===== src/rtl/serial_adder_ctrl_pkg.sv =====
// Shared constants for the bit-serial adder: FSM encodings and counter sizing.
package serial_adder_ctrl_pkg;

   localparam logic [1:0] S_IDLE = 2'd0;
   localparam logic [1:0] S_RUN  = 2'd1;
   localparam logic [1:0] S_DONE = 2'd2;

   // Bit-step counter width: $clog2(width), never less than one bit.
   function automatic int calc_cnt_w(input int width);
      return (width <= 2) ? 1 : $clog2(width);
   endfunction

   // Counter width for the default 8-bit configuration.
   localparam int CNT_W = calc_cnt_w(8);

endpackage


===== src/rtl/serial_adder_ctrl_if.sv =====
// Operand/result bundle between an operand source (master) and the serial adder (slave).
interface serial_adder_ctrl_if #(
   parameter int WIDTH = 8
);
   logic             start;
   logic [WIDTH-1:0] a;
   logic [WIDTH-1:0] b;
   logic             ci;
   logic             busy;
   logic             done;
   logic [WIDTH-1:0] sum;
   logic             cout;

   modport master (output start, a, b, ci, input busy, done, sum, cout);
   modport slave  (input start, a, b, ci, output busy, done, sum, cout);
endinterface


===== src/rtl/serial_adder_ctrl_fa_cell.sv =====
// Single-bit combinational full adder, reused once per bit step by the serial adder.
module fa_cell (
   input  logic a,
   input  logic b,
   input  logic ci,
   output logic sum,
   output logic cout
);
   assign sum  = a ^ b ^ ci;
   assign cout = (a & b) | (a & ci) | (b & ci);
endmodule


===== src/rtl/serial_adder_ctrl.sv =====
// Bit-serial WIDTH-bit adder: one full-adder cell walked over the operands LSB first,
// carry held in a flip-flop between steps; sum/cout registered on completion.
module serial_adder_ctrl
   import serial_adder_ctrl_pkg::*;
#(
   parameter int WIDTH = 8
) (
   input logic                clk,
   input logic                rst,
   serial_adder_ctrl_if.slave bus
);

   localparam int                 CW       = calc_cnt_w(WIDTH);
   localparam logic [CW-1:0]      LAST_CNT = CW'(WIDTH - 1);

   logic [1:0]       state_q, state_d;
   logic [CW-1:0]    cnt_q, cnt_d;
   logic             carry_q, carry_d;
   logic [WIDTH-1:0] a_sr_q, a_sr_d;
   logic [WIDTH-1:0] b_sr_q, b_sr_d;
   logic [WIDTH-1:0] ps_q, ps_d;
   logic [WIDTH-1:0] sum_q, sum_d;
   logic             cout_q, cout_d;
   logic             done_q, done_d;
   logic             fa_s, fa_c;

   fa_cell u_fa (
      .a    (a_sr_q[0]),
      .b    (b_sr_q[0]),
      .ci   (carry_q),
      .sum  (fa_s),
      .cout (fa_c)
   );

   // Next-state logic: accept in IDLE, one bit per cycle in RUN, one-cycle DONE pulse.
   always_comb begin
      state_d = state_q;
      cnt_d   = cnt_q;
      carry_d = carry_q;
      a_sr_d  = a_sr_q;
      b_sr_d  = b_sr_q;
      ps_d    = ps_q;
      sum_d   = sum_q;
      cout_d  = cout_q;
      done_d  = 1'b0;
      case (state_q)
         S_IDLE: begin
            if (bus.start) begin
               a_sr_d  = bus.a;
               b_sr_d  = bus.b;
               carry_d = bus.ci;
               cnt_d   = '0;
               ps_d    = '0;
               state_d = S_RUN;
            end
         end
         S_RUN: begin
            // New sum bit enters at the MSB so that after WIDTH steps bit 0 is the LSB.
            ps_d            = ps_q >> 1;
            ps_d[WIDTH-1]   = fa_s;
            a_sr_d          = a_sr_q >> 1;
            b_sr_d          = b_sr_q >> 1;
            carry_d         = fa_c;
            cnt_d           = cnt_q + CW'(1);
            if (cnt_q == LAST_CNT) begin
               sum_d   = ps_d;
               cout_d  = fa_c;
               done_d  = 1'b1;
               state_d = S_DONE;
            end
         end
         S_DONE: begin
            state_d = S_IDLE;
         end
         default: begin
            state_d = S_IDLE;
         end
      endcase
   end

   // State and datapath registers; reset clears everything and aborts any operation.
   always_ff @(posedge clk) begin
      if (rst) begin
         state_q <= S_IDLE;
         cnt_q   <= '0;
         carry_q <= 1'b0;
         a_sr_q  <= '0;
         b_sr_q  <= '0;
         ps_q    <= '0;
         sum_q   <= '0;
         cout_q  <= 1'b0;
         done_q  <= 1'b0;
      end else begin
         state_q <= state_d;
         cnt_q   <= cnt_d;
         carry_q <= carry_d;
         a_sr_q  <= a_sr_d;
         b_sr_q  <= b_sr_d;
         ps_q    <= ps_d;
         sum_q   <= sum_d;
         cout_q  <= cout_d;
         done_q  <= done_d;
      end
   end

   assign bus.busy = (state_q != S_IDLE);
   assign bus.done = done_q;
   assign bus.sum  = sum_q;
   assign bus.cout = cout_q;

endmodule


===== src/flat_wrapper.sv =====
// flat-port wrapper written by rule: the top's interface ports become plain ports
module serial_adder_ctrl_flat import serial_adder_ctrl_pkg::*;
#(
   parameter int WIDTH = 8
)
  (clk, rst, bus_start, bus_a, bus_b, bus_ci, bus_busy, bus_done, bus_sum, bus_cout);
  serial_adder_ctrl_if #(.WIDTH(WIDTH)) bus_i ();
  input logic clk;
  input logic rst;
  input wire logic [$bits(bus_i.start)-1:0] bus_start;
  input wire logic [$bits(bus_i.a)-1:0] bus_a;
  input wire logic [$bits(bus_i.b)-1:0] bus_b;
  input wire logic [$bits(bus_i.ci)-1:0] bus_ci;
  output wire logic [$bits(bus_i.busy)-1:0] bus_busy;
  output wire logic [$bits(bus_i.done)-1:0] bus_done;
  output wire logic [$bits(bus_i.sum)-1:0] bus_sum;
  output wire logic [$bits(bus_i.cout)-1:0] bus_cout;
  assign bus_i.start = bus_start;
  assign bus_i.a = bus_a;
  assign bus_i.b = bus_b;
  assign bus_i.ci = bus_ci;
  assign bus_busy = bus_i.busy;
  assign bus_done = bus_i.done;
  assign bus_sum = bus_i.sum;
  assign bus_cout = bus_i.cout;
  serial_adder_ctrl #(.WIDTH(WIDTH)) u_core (.clk(clk), .rst(rst), .bus(bus_i));
endmodule

===== config.mk =====
export PLATFORM = ihp-sg13g2
export DESIGN_NAME = serial_adder_ctrl_flat
export DESIGN_NICKNAME = d
export VERILOG_FILES = /design/src/rtl/serial_adder_ctrl_pkg.sv /design/src/rtl/serial_adder_ctrl_if.sv /design/src/rtl/serial_adder_ctrl_fa_cell.sv /design/src/rtl/serial_adder_ctrl.sv /design/src/flat_wrapper.sv
export SDC_FILE = /design/constraint.sdc
export NUM_CORES = 1
export LEC_CHECK = 0
export BUFFER_PORTS_ARGS = -buffer_cell sg13g2_buf_2
export CAP_MARGIN = 30
export CORE_MARGIN = 35
export CORE_UTILIZATION = 35
export DETAILED_ROUTE_END_ITERATION = 6
export PLACE_DENSITY_LB_ADDON = 0.12
export SLEW_MARGIN = 10
export SYNTH_ARGS = -nofsm -noshare
export SYNTH_HDL_FRONTEND = slang
export SYNTH_SLANG_ARGS = --single-unit

===== constraint.sdc =====
create_clock -name clk -period 2.4 [get_ports clk]
set_input_delay 0 -clock clk [delete_from_list [all_inputs] [get_ports clk]]
set_output_delay 0 -clock clk [all_outputs]
set_load 0.05 [all_outputs]

==> flow_metrics.py, run 1 <==
metrics = {
    "clock_network": {
        "cts-root-buf": "buf_4",
        "numClockSinks": 39,
        "numCtsBuffers": 9,
        "htreeDepth": 3,
        "cts.path.max_buffers": 2,
        "clkLatencyLatePin_ps": 230,
        "cts_tree": "done",
        "postCtsHoldBufs": 1,
        "path_clk_slew_ps": 40,
        "postCtsSetupBuffers": 0,
        "cts_resized": 0,
    },
    "global_route": {
        "grtUsageTotal_pct": 3.066,
        "grt_overflow": 0,
        "grt_max_degree": 9,
        "antenna_found_initial": 0,
        "grt_pass1_vias": 1566,
        "grt_pass1_wl_um": 9734,
    },
    "floorplan": {
        "taps": 0,
        "core-area_um2": 9344,
        "die-area_um2": 28660,
        "dieHeight_um": 169.3,
        "fp-row-count": 25,
        "die_w_um": 169.3,
        "io-pin-count": 31,
        "start_util_pct": 36.93,
    },
    "setup_path": {
        "path_max_fanout": 8,
        "endpoint_kind": "flip-flop",
        "critical_path_class": "flip-flop to flip-flop",
        "crit_chain": "buf_1 -> o21ai_1 -> buf_1 -> buf_1 -> nor2_1 -> nor3_1",
        "critPathLaunchType": "flip-flop",
        "worstPathRequired_ps": 2490,
        "r2r-start": "u_core.state_q[0]",
        "crit_top_cell": "buf_1",
        "worst-path-buf-inv": 3,
        "critical-path-top-delay-family": "buffers and inverters",
        "slowest_stage": "buf_1",
        "cp.arrival_ps": 1310,
        "worstSetupStartpoint": "u_core.state_q[0]",
        "critPathMaxStageDelay_ps": 210,
    },
    "layout": {
        "nets": 298,
        "insertedDiodeCount": 0,
        "layout.cells.non_filler": 277,
        "drive_gt1_share_pct": 14.80,
        "final_cell_area_um2": 4093,
        "syn_to_final_growth_pct": 18.61,
    },
    "routing": {
        "drt-metal2-wl_um": 3322,
        "routed_wl_um": 6179,
        "wl_metal4_um": 66,
        "drc": 0,
        "via_per_inst": 5.271,
        "vias": 1460,
        "drt-initial-drc-count": 53,
        "firstDrtPassIters": 4,
        "dr_wl_metal3_um": 2791,
        "antenna_left": 0,
        "wl_per_cell_um": 22.31,
    },
    "synthesis": {
        "ys_top_cells_by_area": "dfrbpq_1 (55%), nor2_1 (9.5%), mux2_1 (8.9%)",
        "ys_seq_area_share_pct": 55.37,
        "synth_xor_area_share_pct": 0.8413,
        "synth_simple_gate_area_share_pct": 21.03,
        "synth_cells": 197,
        "synth_comb_area_leader": "simple AND/OR/NAND/NOR gates",
        "synth_area_leader_cell": "dfrbpq_1",
        "synth_cell_types": 22,
        "synth_top_area_share_pct": 55.37,
        "synth_ff_type": "dfrbpq_1",
        "syn_avg_cell_area_um2": 17.52,
        "synthesis.area_um2": 3451,
        "yosys_warnings": 1,
        "yosys-top-cells-count": "nor2_1 (45), dfrbpq_1 (39), nand2_1 (21)",
        "synth.area.mux_share_pct": 8.939,
        "ys_seq_elements": 39,
        "synth_most_common_cell": "nor2_1",
        "synth_compound_area_share_pct": 8.349,
    },
    "hold_path": {
        "hp-class": "primary input to flip-flop",
        "hp-start": "bus_a[3]",
    },
    "sta": {
        "tightest_slew_ps": 343.9,
        "fmax_mhz": 816.6,
        "layout_setup_ws_ps": 1175,
        "period_needed_ps": 1225,
        "rsz0062_at_grt": "no",
        "tns_ps": 0,
        "slew_headroom_pct": 86.28,
        "finalMaxSlewViolations": 0,
        "setup_viol": 0,
        "post-route-period-util_pct": 51.02,
        "clock_skew_ps": 4.663,
        "hold_viol": 0,
        "drv_fanout": 0,
    },
    "placed_design": {
        "place_ws_ps": 1188,
        "dp.cells": 266,
        "hpwl_um": 4847,
        "placed_area_um2": 3941,
        "port_buffers": 30,
        "gp_routability_congestion": 0.4834,
    },
    "flow_run": {
        "cap_viol_max_count": 0,
    },
    "power_and_ir_drop": {
        "ir_drop_v": 0.001900,
        "leakage_uw": 0.3411,
        "pwr_density_cell_nw_per_um2": 317.8,
    },
    "outcome": {
        "status": "finished, final reports clean",
    },
}
==> report_power, final <==
part,internal [uW],total [uW],switching [uW]
Clock,138,280,141
Combinational,45.7,98.8,53.1
Sequential,909,922,12.4
Total,1090,1300,207
==> stage by stage <==
step	utilization, %	hold WS (ps)	total power [uW]
final	43.81	61.48	1301
after global routing	43.81	43.41	1349
after CTS	43.81	49.22	1313
after detailed placement	42.17	202.9	1030
after global placement	42.17	204.5	1030
after floorplan	-	212.4	1006
==> state kept, by name (all words and copies together), names as in the netlist <==
| name | cells |
|---|---|
| u_core.bus.cout | 1 |
| u_core.bus.sum | 8 |
| u_core.ps_q | 7 |
| u_core.cnt_q | 3 |
| u_core.state_q | 2 |
| u_core.b_sr_q | 8 |
| u_core.bus.done | 1 |
| u_core.a_sr_q | 8 |
| u_core.carry_q | 1 |
==> worst paths after layout <==
| kind | end | slack (ps) | cells after the start |
|---|---|---|---|
| min reg2reg | u_core.bus.sum[3] | 300 | 2 |
| max reg2reg | u_core.a_sr_q[5] | 1180 | 6 |
| max | u_core.a_sr_q[5] | 1180 | 6 |
| min | u_core.a_sr_q[3] | 60 | 4 |
==> final cells by class <==
class | instances | area, um^2
Fill cell | 592 | 5251
Timing Repair Buffer | 45 | 390.1
Multi-Input combinational cell | 140 | 1352
Inverter | 4 | 21.77
Clock inverter | 1 | 5.443
Clock buffer | 9 | 130.6
Sequential cell | 39 | 1911
Tie cell | 39 | 283.0
==> logic make-up after synthesis <==
group,Yosys count
compound gates,29
other cells,1
xor+xnor,2
flops,39
simple gates,92
buf+inv,17
mux,17
==> worst min-delay path: stages <==
cell and delay [ps]:
buf_2 60, mux2_1 110, nor2_1 50, nor3_1 40
==> layout by cell type, fill, tap and decap left out <==
| cell | count |
|---|---|
| tiehi | 39 |
| xnor2_1 | 2 |
| a21oi_1 | 10 |
| and3_1 | 2 |
| nor2_1 | 45 |
| nor3_1 | 15 |
| o21ai_1 | 7 |
| a22oi_1 | 11 |
| buf_1 | 14 |
| buf_4 | 9 |
| inv_1 | 5 |
| and2_1 | 2 |
| nor2_2 | 1 |
| dfrbpq_1 | 39 |
| mux2_1 | 17 |
| nor2b_1 | 3 |
| nand4_1 | 1 |
| a21oi_2 | 1 |
| dlygate4sd3_1 | 1 |
| nand2b_1 | 2 |
| buf_2 | 30 |
| nand2_1 | 21 |
==> per-layer routing <==
layer   up-vias  part of all wire [%]  GRT usage (%)
Metal3       11                    45          5.179
Metal2      631                    54          7.292
Metal1      818                     -              -
Metal5        -                     0              0
Metal4        0                   1.1              0
(Power assumes the default switching activity.)
==> run 2, diff against run 1 <==
clock period = 1 ns   (was 2.4 ns; I/O delays follow)
==> run 2 against run 1 <==
Total power up 140%. Fmax up 34%. Sequential share of layout area shrank 2.1 points. Clock skew about the same. Cell count is 5.8% higher. Wire length rose by 9.4%. Global-route usage grew 0.22 points. Utilization increased by 2.2 points. Clock power grew 150%. Worst hold slack worse by 1.7 ps. Die area did not move. Non-clock buffer count up 16.
==> flow_metrics.py, run 2 (synthesized netlist as in run 1, its figures left out) <==
metrics = {
    "outcome": {
        "status": "finished, final reports clean",
    },
    "floorplan": {
        "die-area_um2": 28660,
        "taps": 0,
        "start_util_pct": 36.93,
        "dieHeight_um": 169.3,
        "core-area_um2": 9344,
        "die_w_um": 169.3,
        "fp-row-count": 25,
        "io-pin-count": 31,
    },
    "sta": {
        "rsz0062_at_grt": "no",
        "fmax_mhz": 1098,
        "tightest_slew_ps": 191.8,
        "hold_slack_ps": 59.79,
        "tns_ps": 0,
        "drv_fanout": 0,
        "hold_viol": 0,
        "post-route-period-util_pct": 91.08,
        "period_needed_ps": 910.8,
        "finalMaxSlewViolations": 0,
        "setup_viol": 0,
        "slew_headroom_pct": 92.35,
        "clock_skew_ps": 4.452,
    },
    "setup_path": {
        "worstPathRequired_ps": 1080,
        "critical_path_class": "flip-flop to flip-flop",
        "worstSetupStartpoint": "u_core.state_q[1]",
        "cp.arrival_ps": 1000,
        "rrSetupSlack_ps": 90,
        "reg2regPathDepth": 5,
        "critPathLaunchType": "flip-flop",
        "path_max_fanout": 6,
        "r2r-start": "u_core.state_q[1]",
        "endpoint_kind": "flip-flop",
        "r2r-end": "u_core.b_sr_q[4]",
    },
    "hold_path": {
        "min_path_cells": 4,
        "hold_end": "u_core.b_sr_q[1]",
        "hp-class": "primary input to flip-flop",
        "hp-start": "bus_b[1]",
    },
    "routing": {
        "drc": 0,
        "antenna_left": 0,
        "vias": 1534,
        "wl_per_cell_um": 23.06,
        "drt-metal2-wl_um": 3736,
        "drt-initial-drc-count": 82,
        "wl_metal4_um": 100,
        "firstDrtPassIters": 4,
        "dr_wl_metal3_um": 2920,
        "routed_wl_um": 6757,
        "via_per_inst": 5.235,
    },
    "layout": {
        "nets": 314,
        "insertedDiodeCount": 0,
        "syn_to_final_growth_pct": 24.66,
        "seq_area_um2": 1916,
        "multi_input_area_um2": 1352,
        "nFillCells": 576,
        "layout_commonest_cell": "nor2_1",
        "drive_gt1_share_pct": 18.09,
        "layout_common_cells": "nor2_1 (45), tiehi (39), dfrbpq_1 (36)",
    },
    "clock_network": {
        "numCtsBuffers": 9,
        "htreeDepth": 3,
        "cts_tree": "done",
        "path_clk_slew_ps": 40,
        "clkLatencyLatePin_ps": 230,
        "numClockSinks": 39,
        "cts-root-buf": "buf_4",
        "cts.path.max_buffers": 2,
    },
    "power_and_ir_drop": {
        "leakage_uw": 0.3311,
        "ir_drop_v": 0.004951,
        "pwr_density_cell_nw_per_um2": 737.6,
    },
    "placed_design": {
        "port_buffers": 30,
        "gp_routability_congestion": 0.4845,
        "hpwl_um": 5142,
    },
    "global_route": {
        "antenna_found_initial": 0,
        "grt_pass1_wl_um": 10380,
        "grt_max_degree": 9,
        "grt_overflow": 0,
        "grt_pass1_vias": 1573,
        "grtUsageTotal_pct": 3.284,
    },
    "flow_run": {
        "cap_viol_max_count": 0,
    },
}
[run 2: worst max-delay path, cell delays in order, from the launching register on]
cell	delay, ps
dfrbpq_1	200
nand2b_1	150
buf_4	140
mux2_1	140
nor2_1	30
nor3_1	100
[run 2: metrics by stage]
stage / power, uW / cell area, um^2 / std cells / util, % / worst slack, ps
floorplan: 2414 / 3727 / 235 / - / 137.6
global placement: 2495 / 4102 / 277 / 43.90 / 48.04
detailed placement: 2496 / 4102 / 277 / 43.90 / 72.18
CTS: 3194 / 4255 / 288 / 45.53 / 46.94
global route: 3295 / 4302 / 293 / 46.04 / 10.71
finish: 3173 / 4302 / 293 / 46.04 / 89.20
[run 2: final cells by class]
type,instances,area share [%]
sequential,39,44.54
multi-input combinational,140,31.42
timing repair buffer,61,13.79
tie,39,6.580
clock buffer,9,3.037
inverter,4,0.5061
clock inverter,1,0.1265
[run 2: how the worst max path moves through the flow]
stage / endpoint / depth (start not counted)
floorplan: u_core.bus.cout / 5
global placement: u_core.bus.cout / 5
detailed placement: u_core.a_sr_q[5] / 5
CTS: u_core.bus.cout / 5
global route: u_core.a_sr_q[5] / 5
finish: u_core.b_sr_q[4] / 5
[run 2: per-layer routing]
layer	track usage (%)	share of wire [%]	up-vias
Metal2	8.382	55	660
Metal3	5.094	43	27
Metal4	0	1.5	0
Metal1	-	-	847
Metal5	0	0	-
[run 2: report_power, final]
group	total (uW)	internal, uW	switching [uW]
registers	2210	2180	30.9
logic	267	133	133
clock network	692	333	359
[run 2: timing repair]
action / in CTS / in global routing
hold buffers: 1 / 0
gates resized for setup: 0 / 4
hold endpoints to repair: 2 / 0
setup buffers: 0 / 5
endpoints found under the setup margin: 0 / 6
==> run 3, diff against run 2 <==
ABC_CLOCK_PERIOD_IN_PS = 800   (was not set)
clock period = 0.8 ns   (was 1 ns; I/O delays follow)
==> run 3 against run 2 <==
Count of clock-buffer cells in the layout did not move. Clock skew fell by 1.1 ps. The flow now finishes with violations (setup timing). Final area rose by 9.7%. Critical endpoint is now u_core.cnt_q[2]. Utilization rose by 4.4 points. Fmax rose by 3.5%. Sequential share of layout area fell by 4.0 points.
==> flow_metrics.py, run 3 (synthesized netlist as in run 1, its figures left out) <==
metrics = {
    "outcome": {
        "status": "finished with violations",
        "violations": "setup timing",
    },
    "clock_network": {
        "numClockSinks": 39,
        "numCtsBuffers": 9,
        "clkLatencyLatePin_ps": 220,
        "path_clk_slew_ps": 40,
        "cts.path.max_buffers": 2,
        "cts-root-buf": "buf_4",
        "htreeDepth": 3,
        "cts_tree": "done",
    },
    "placed_design": {
        "hpwl_um": 5237,
        "gp_routability_congestion": 0.4806,
        "port_buffers": 30,
        "placed_area_um2": 4211,
    },
    "routing": {
        "drt-initial-drc-count": 63,
        "firstDrtPassIters": 4,
        "antenna_left": 0,
        "via_per_inst": 4.839,
        "drc": 0,
        "wl_per_cell_um": 22.13,
        "vias": 1471,
        "routed_wl_um": 6729,
    },
    "sta": {
        "tightest_slew_ps": 229.6,
        "clock_skew_ps": 3.331,
        "finalMaxSlewViolations": 0,
        "fmax_mhz": 1136,
        "hold_viol": 0,
        "layout_setup_ws_ps": -80.39,
        "post-route-period-util_pct": 110.0,
        "rsz0062_at_grt": "yes",
        "hold_slack_ps": 58.96,
        "drv_fanout": 0,
        "setup_viol": 36,
        "period_needed_ps": 880.4,
        "slew_headroom_pct": 90.84,
    },
    "layout": {
        "final_cell_area_um2": 4717,
        "nFillCells": 569,
        "drive_gt1_share_pct": 33.22,
        "layout_common_cells": "nor2_1 (41), tiehi (39), dfrbpq_1 (37)",
        "layout_commonest_cell": "nor2_1",
        "insertedDiodeCount": 0,
        "syn_to_final_growth_pct": 36.70,
        "nets": 325,
    },
    "floorplan": {
        "fp-row-count": 25,
        "core-area_um2": 9344,
        "die-area_um2": 28660,
        "start_util_pct": 36.93,
        "die_w_um": 169.3,
        "dieHeight_um": 169.3,
        "io-pin-count": 31,
        "taps": 0,
    },
    "power_and_ir_drop": {
        "power_switching_uw": 657.7,
        "p_clk_share_pct": 21.0,
        "p_int_uw": 3361,
        "ir_drop_v": 0.005144,
        "sequentialPowerShare_pct": 68.8,
        "leakage_uw": 0.3100,
        "power_frac_comb_pct": 10.2,
        "switching_share_pct": 16.36,
        "pwr_density_cell_nw_per_um2": 852.0,
    },
    "setup_path": {
        "critical-path-top-delay-family": "buffers and inverters",
        "slowest_stage": "dfrbpq_2",
        "crit_chain": "buf_8 -> o21ai_1 -> buf_4 -> buf_8 -> a22oi_1 -> nor2_1",
        "worst-path-buf-inv": 3,
        "endpoint_kind": "flip-flop",
        "path_max_fanout": 8,
        "worstPathRequired_ps": 900,
        "critical_path_class": "flip-flop to flip-flop",
        "crit_top_cell": "buf_8",
        "critPathLaunchType": "flip-flop",
        "cp.arrival_ps": 980,
        "critPathMaxStageDelay_ps": 200,
    },
    "global_route": {
        "grt_max_degree": 9,
        "grtUsageTotal_pct": 3.233,
        "grt_overflow": 0,
        "grt_pass1_wl_um": 10120,
        "grt_pass1_vias": 1572,
        "antenna_found_initial": 0,
    },
    "flow_run": {
        "cap_viol_max_count": 0,
    },
    "hold_path": {
        "hp-class": "primary input to flip-flop",
    },
}
==> run 3: worst min-delay path: stages <==
cell	delay, ps
buf_2	60
mux2_1	110
nor2_1	50
nor3_1	30
==> run 3: worst paths after layout <==
kind                startpoint                 to  slack, ps  depth (start not counted)
max          u_core.state_q[0]    u_core.cnt_q[2]        -80                          6
max reg2reg  u_core.state_q[0]    u_core.cnt_q[2]        -80                          6
min reg2reg  u_core.bus.sum[7]  u_core.bus.sum[7]        300                          2
min                   bus_a[1]   u_core.a_sr_q[1]         60                          4
==> run 3: metrics by stage <==
stage	worst slack [ps]	instances	utilization, %	setup TNS, ps	total power [uW]
2_1_floorplan	-60.24	235	-	-788.9	3028
3_3_place_gp	-134.8	288	45.07	-2762	3123
3_5_place_dp	-127.6	288	45.07	-2897	3126
4_1_cts	-100.1	304	48.39	-1883	4012
5_1_grt	-128.0	304	50.49	-3664	4176
6_report	-80.39	304	50.49	-1907	4019
==> run 3: metal layers <==
layer   global-route usage, %  vias to the layer above  routed length (um)
Metal1                      -                      866                   -
Metal3                  5.495                        5                3057
Metal4                      0                        0                   6
Metal5                      0                        -                   0
Metal2                  7.645                      600                3665
==> run 3: cell type report <==
class                      count  area (um^2)  share of cell area, %
clock buffer                   9        130.6                  2.769
clock inverter                 1        5.443                 0.1154
inverter                       4        21.77                 0.4615
multi-input combinational    140         1544                  32.73
sequential                    39         1914                  40.58
tie                           39        283.0                  6.000
timing repair buffer          72        818.3                  17.35
==> run 3: power by group through the flow <==
stage               sequential, uW  combinational, uW  clock (uW)
global route                  2770                452         955
CTS                           2760                363         886
global placement              2790                329           0
finish                        2770                411         843
detailed placement            2790                332           0
floorplan                     2780                244           0
==> run 3: what timing repair did <==
action,4_1_cts,5_1_grt
pin swaps,21,9
endpoints found under the setup margin,39,39
hold buffers,1,0
resized for setup,25,30
setup buffers,8,0
hold endpoints to repair,4,0
gates cloned,0,0
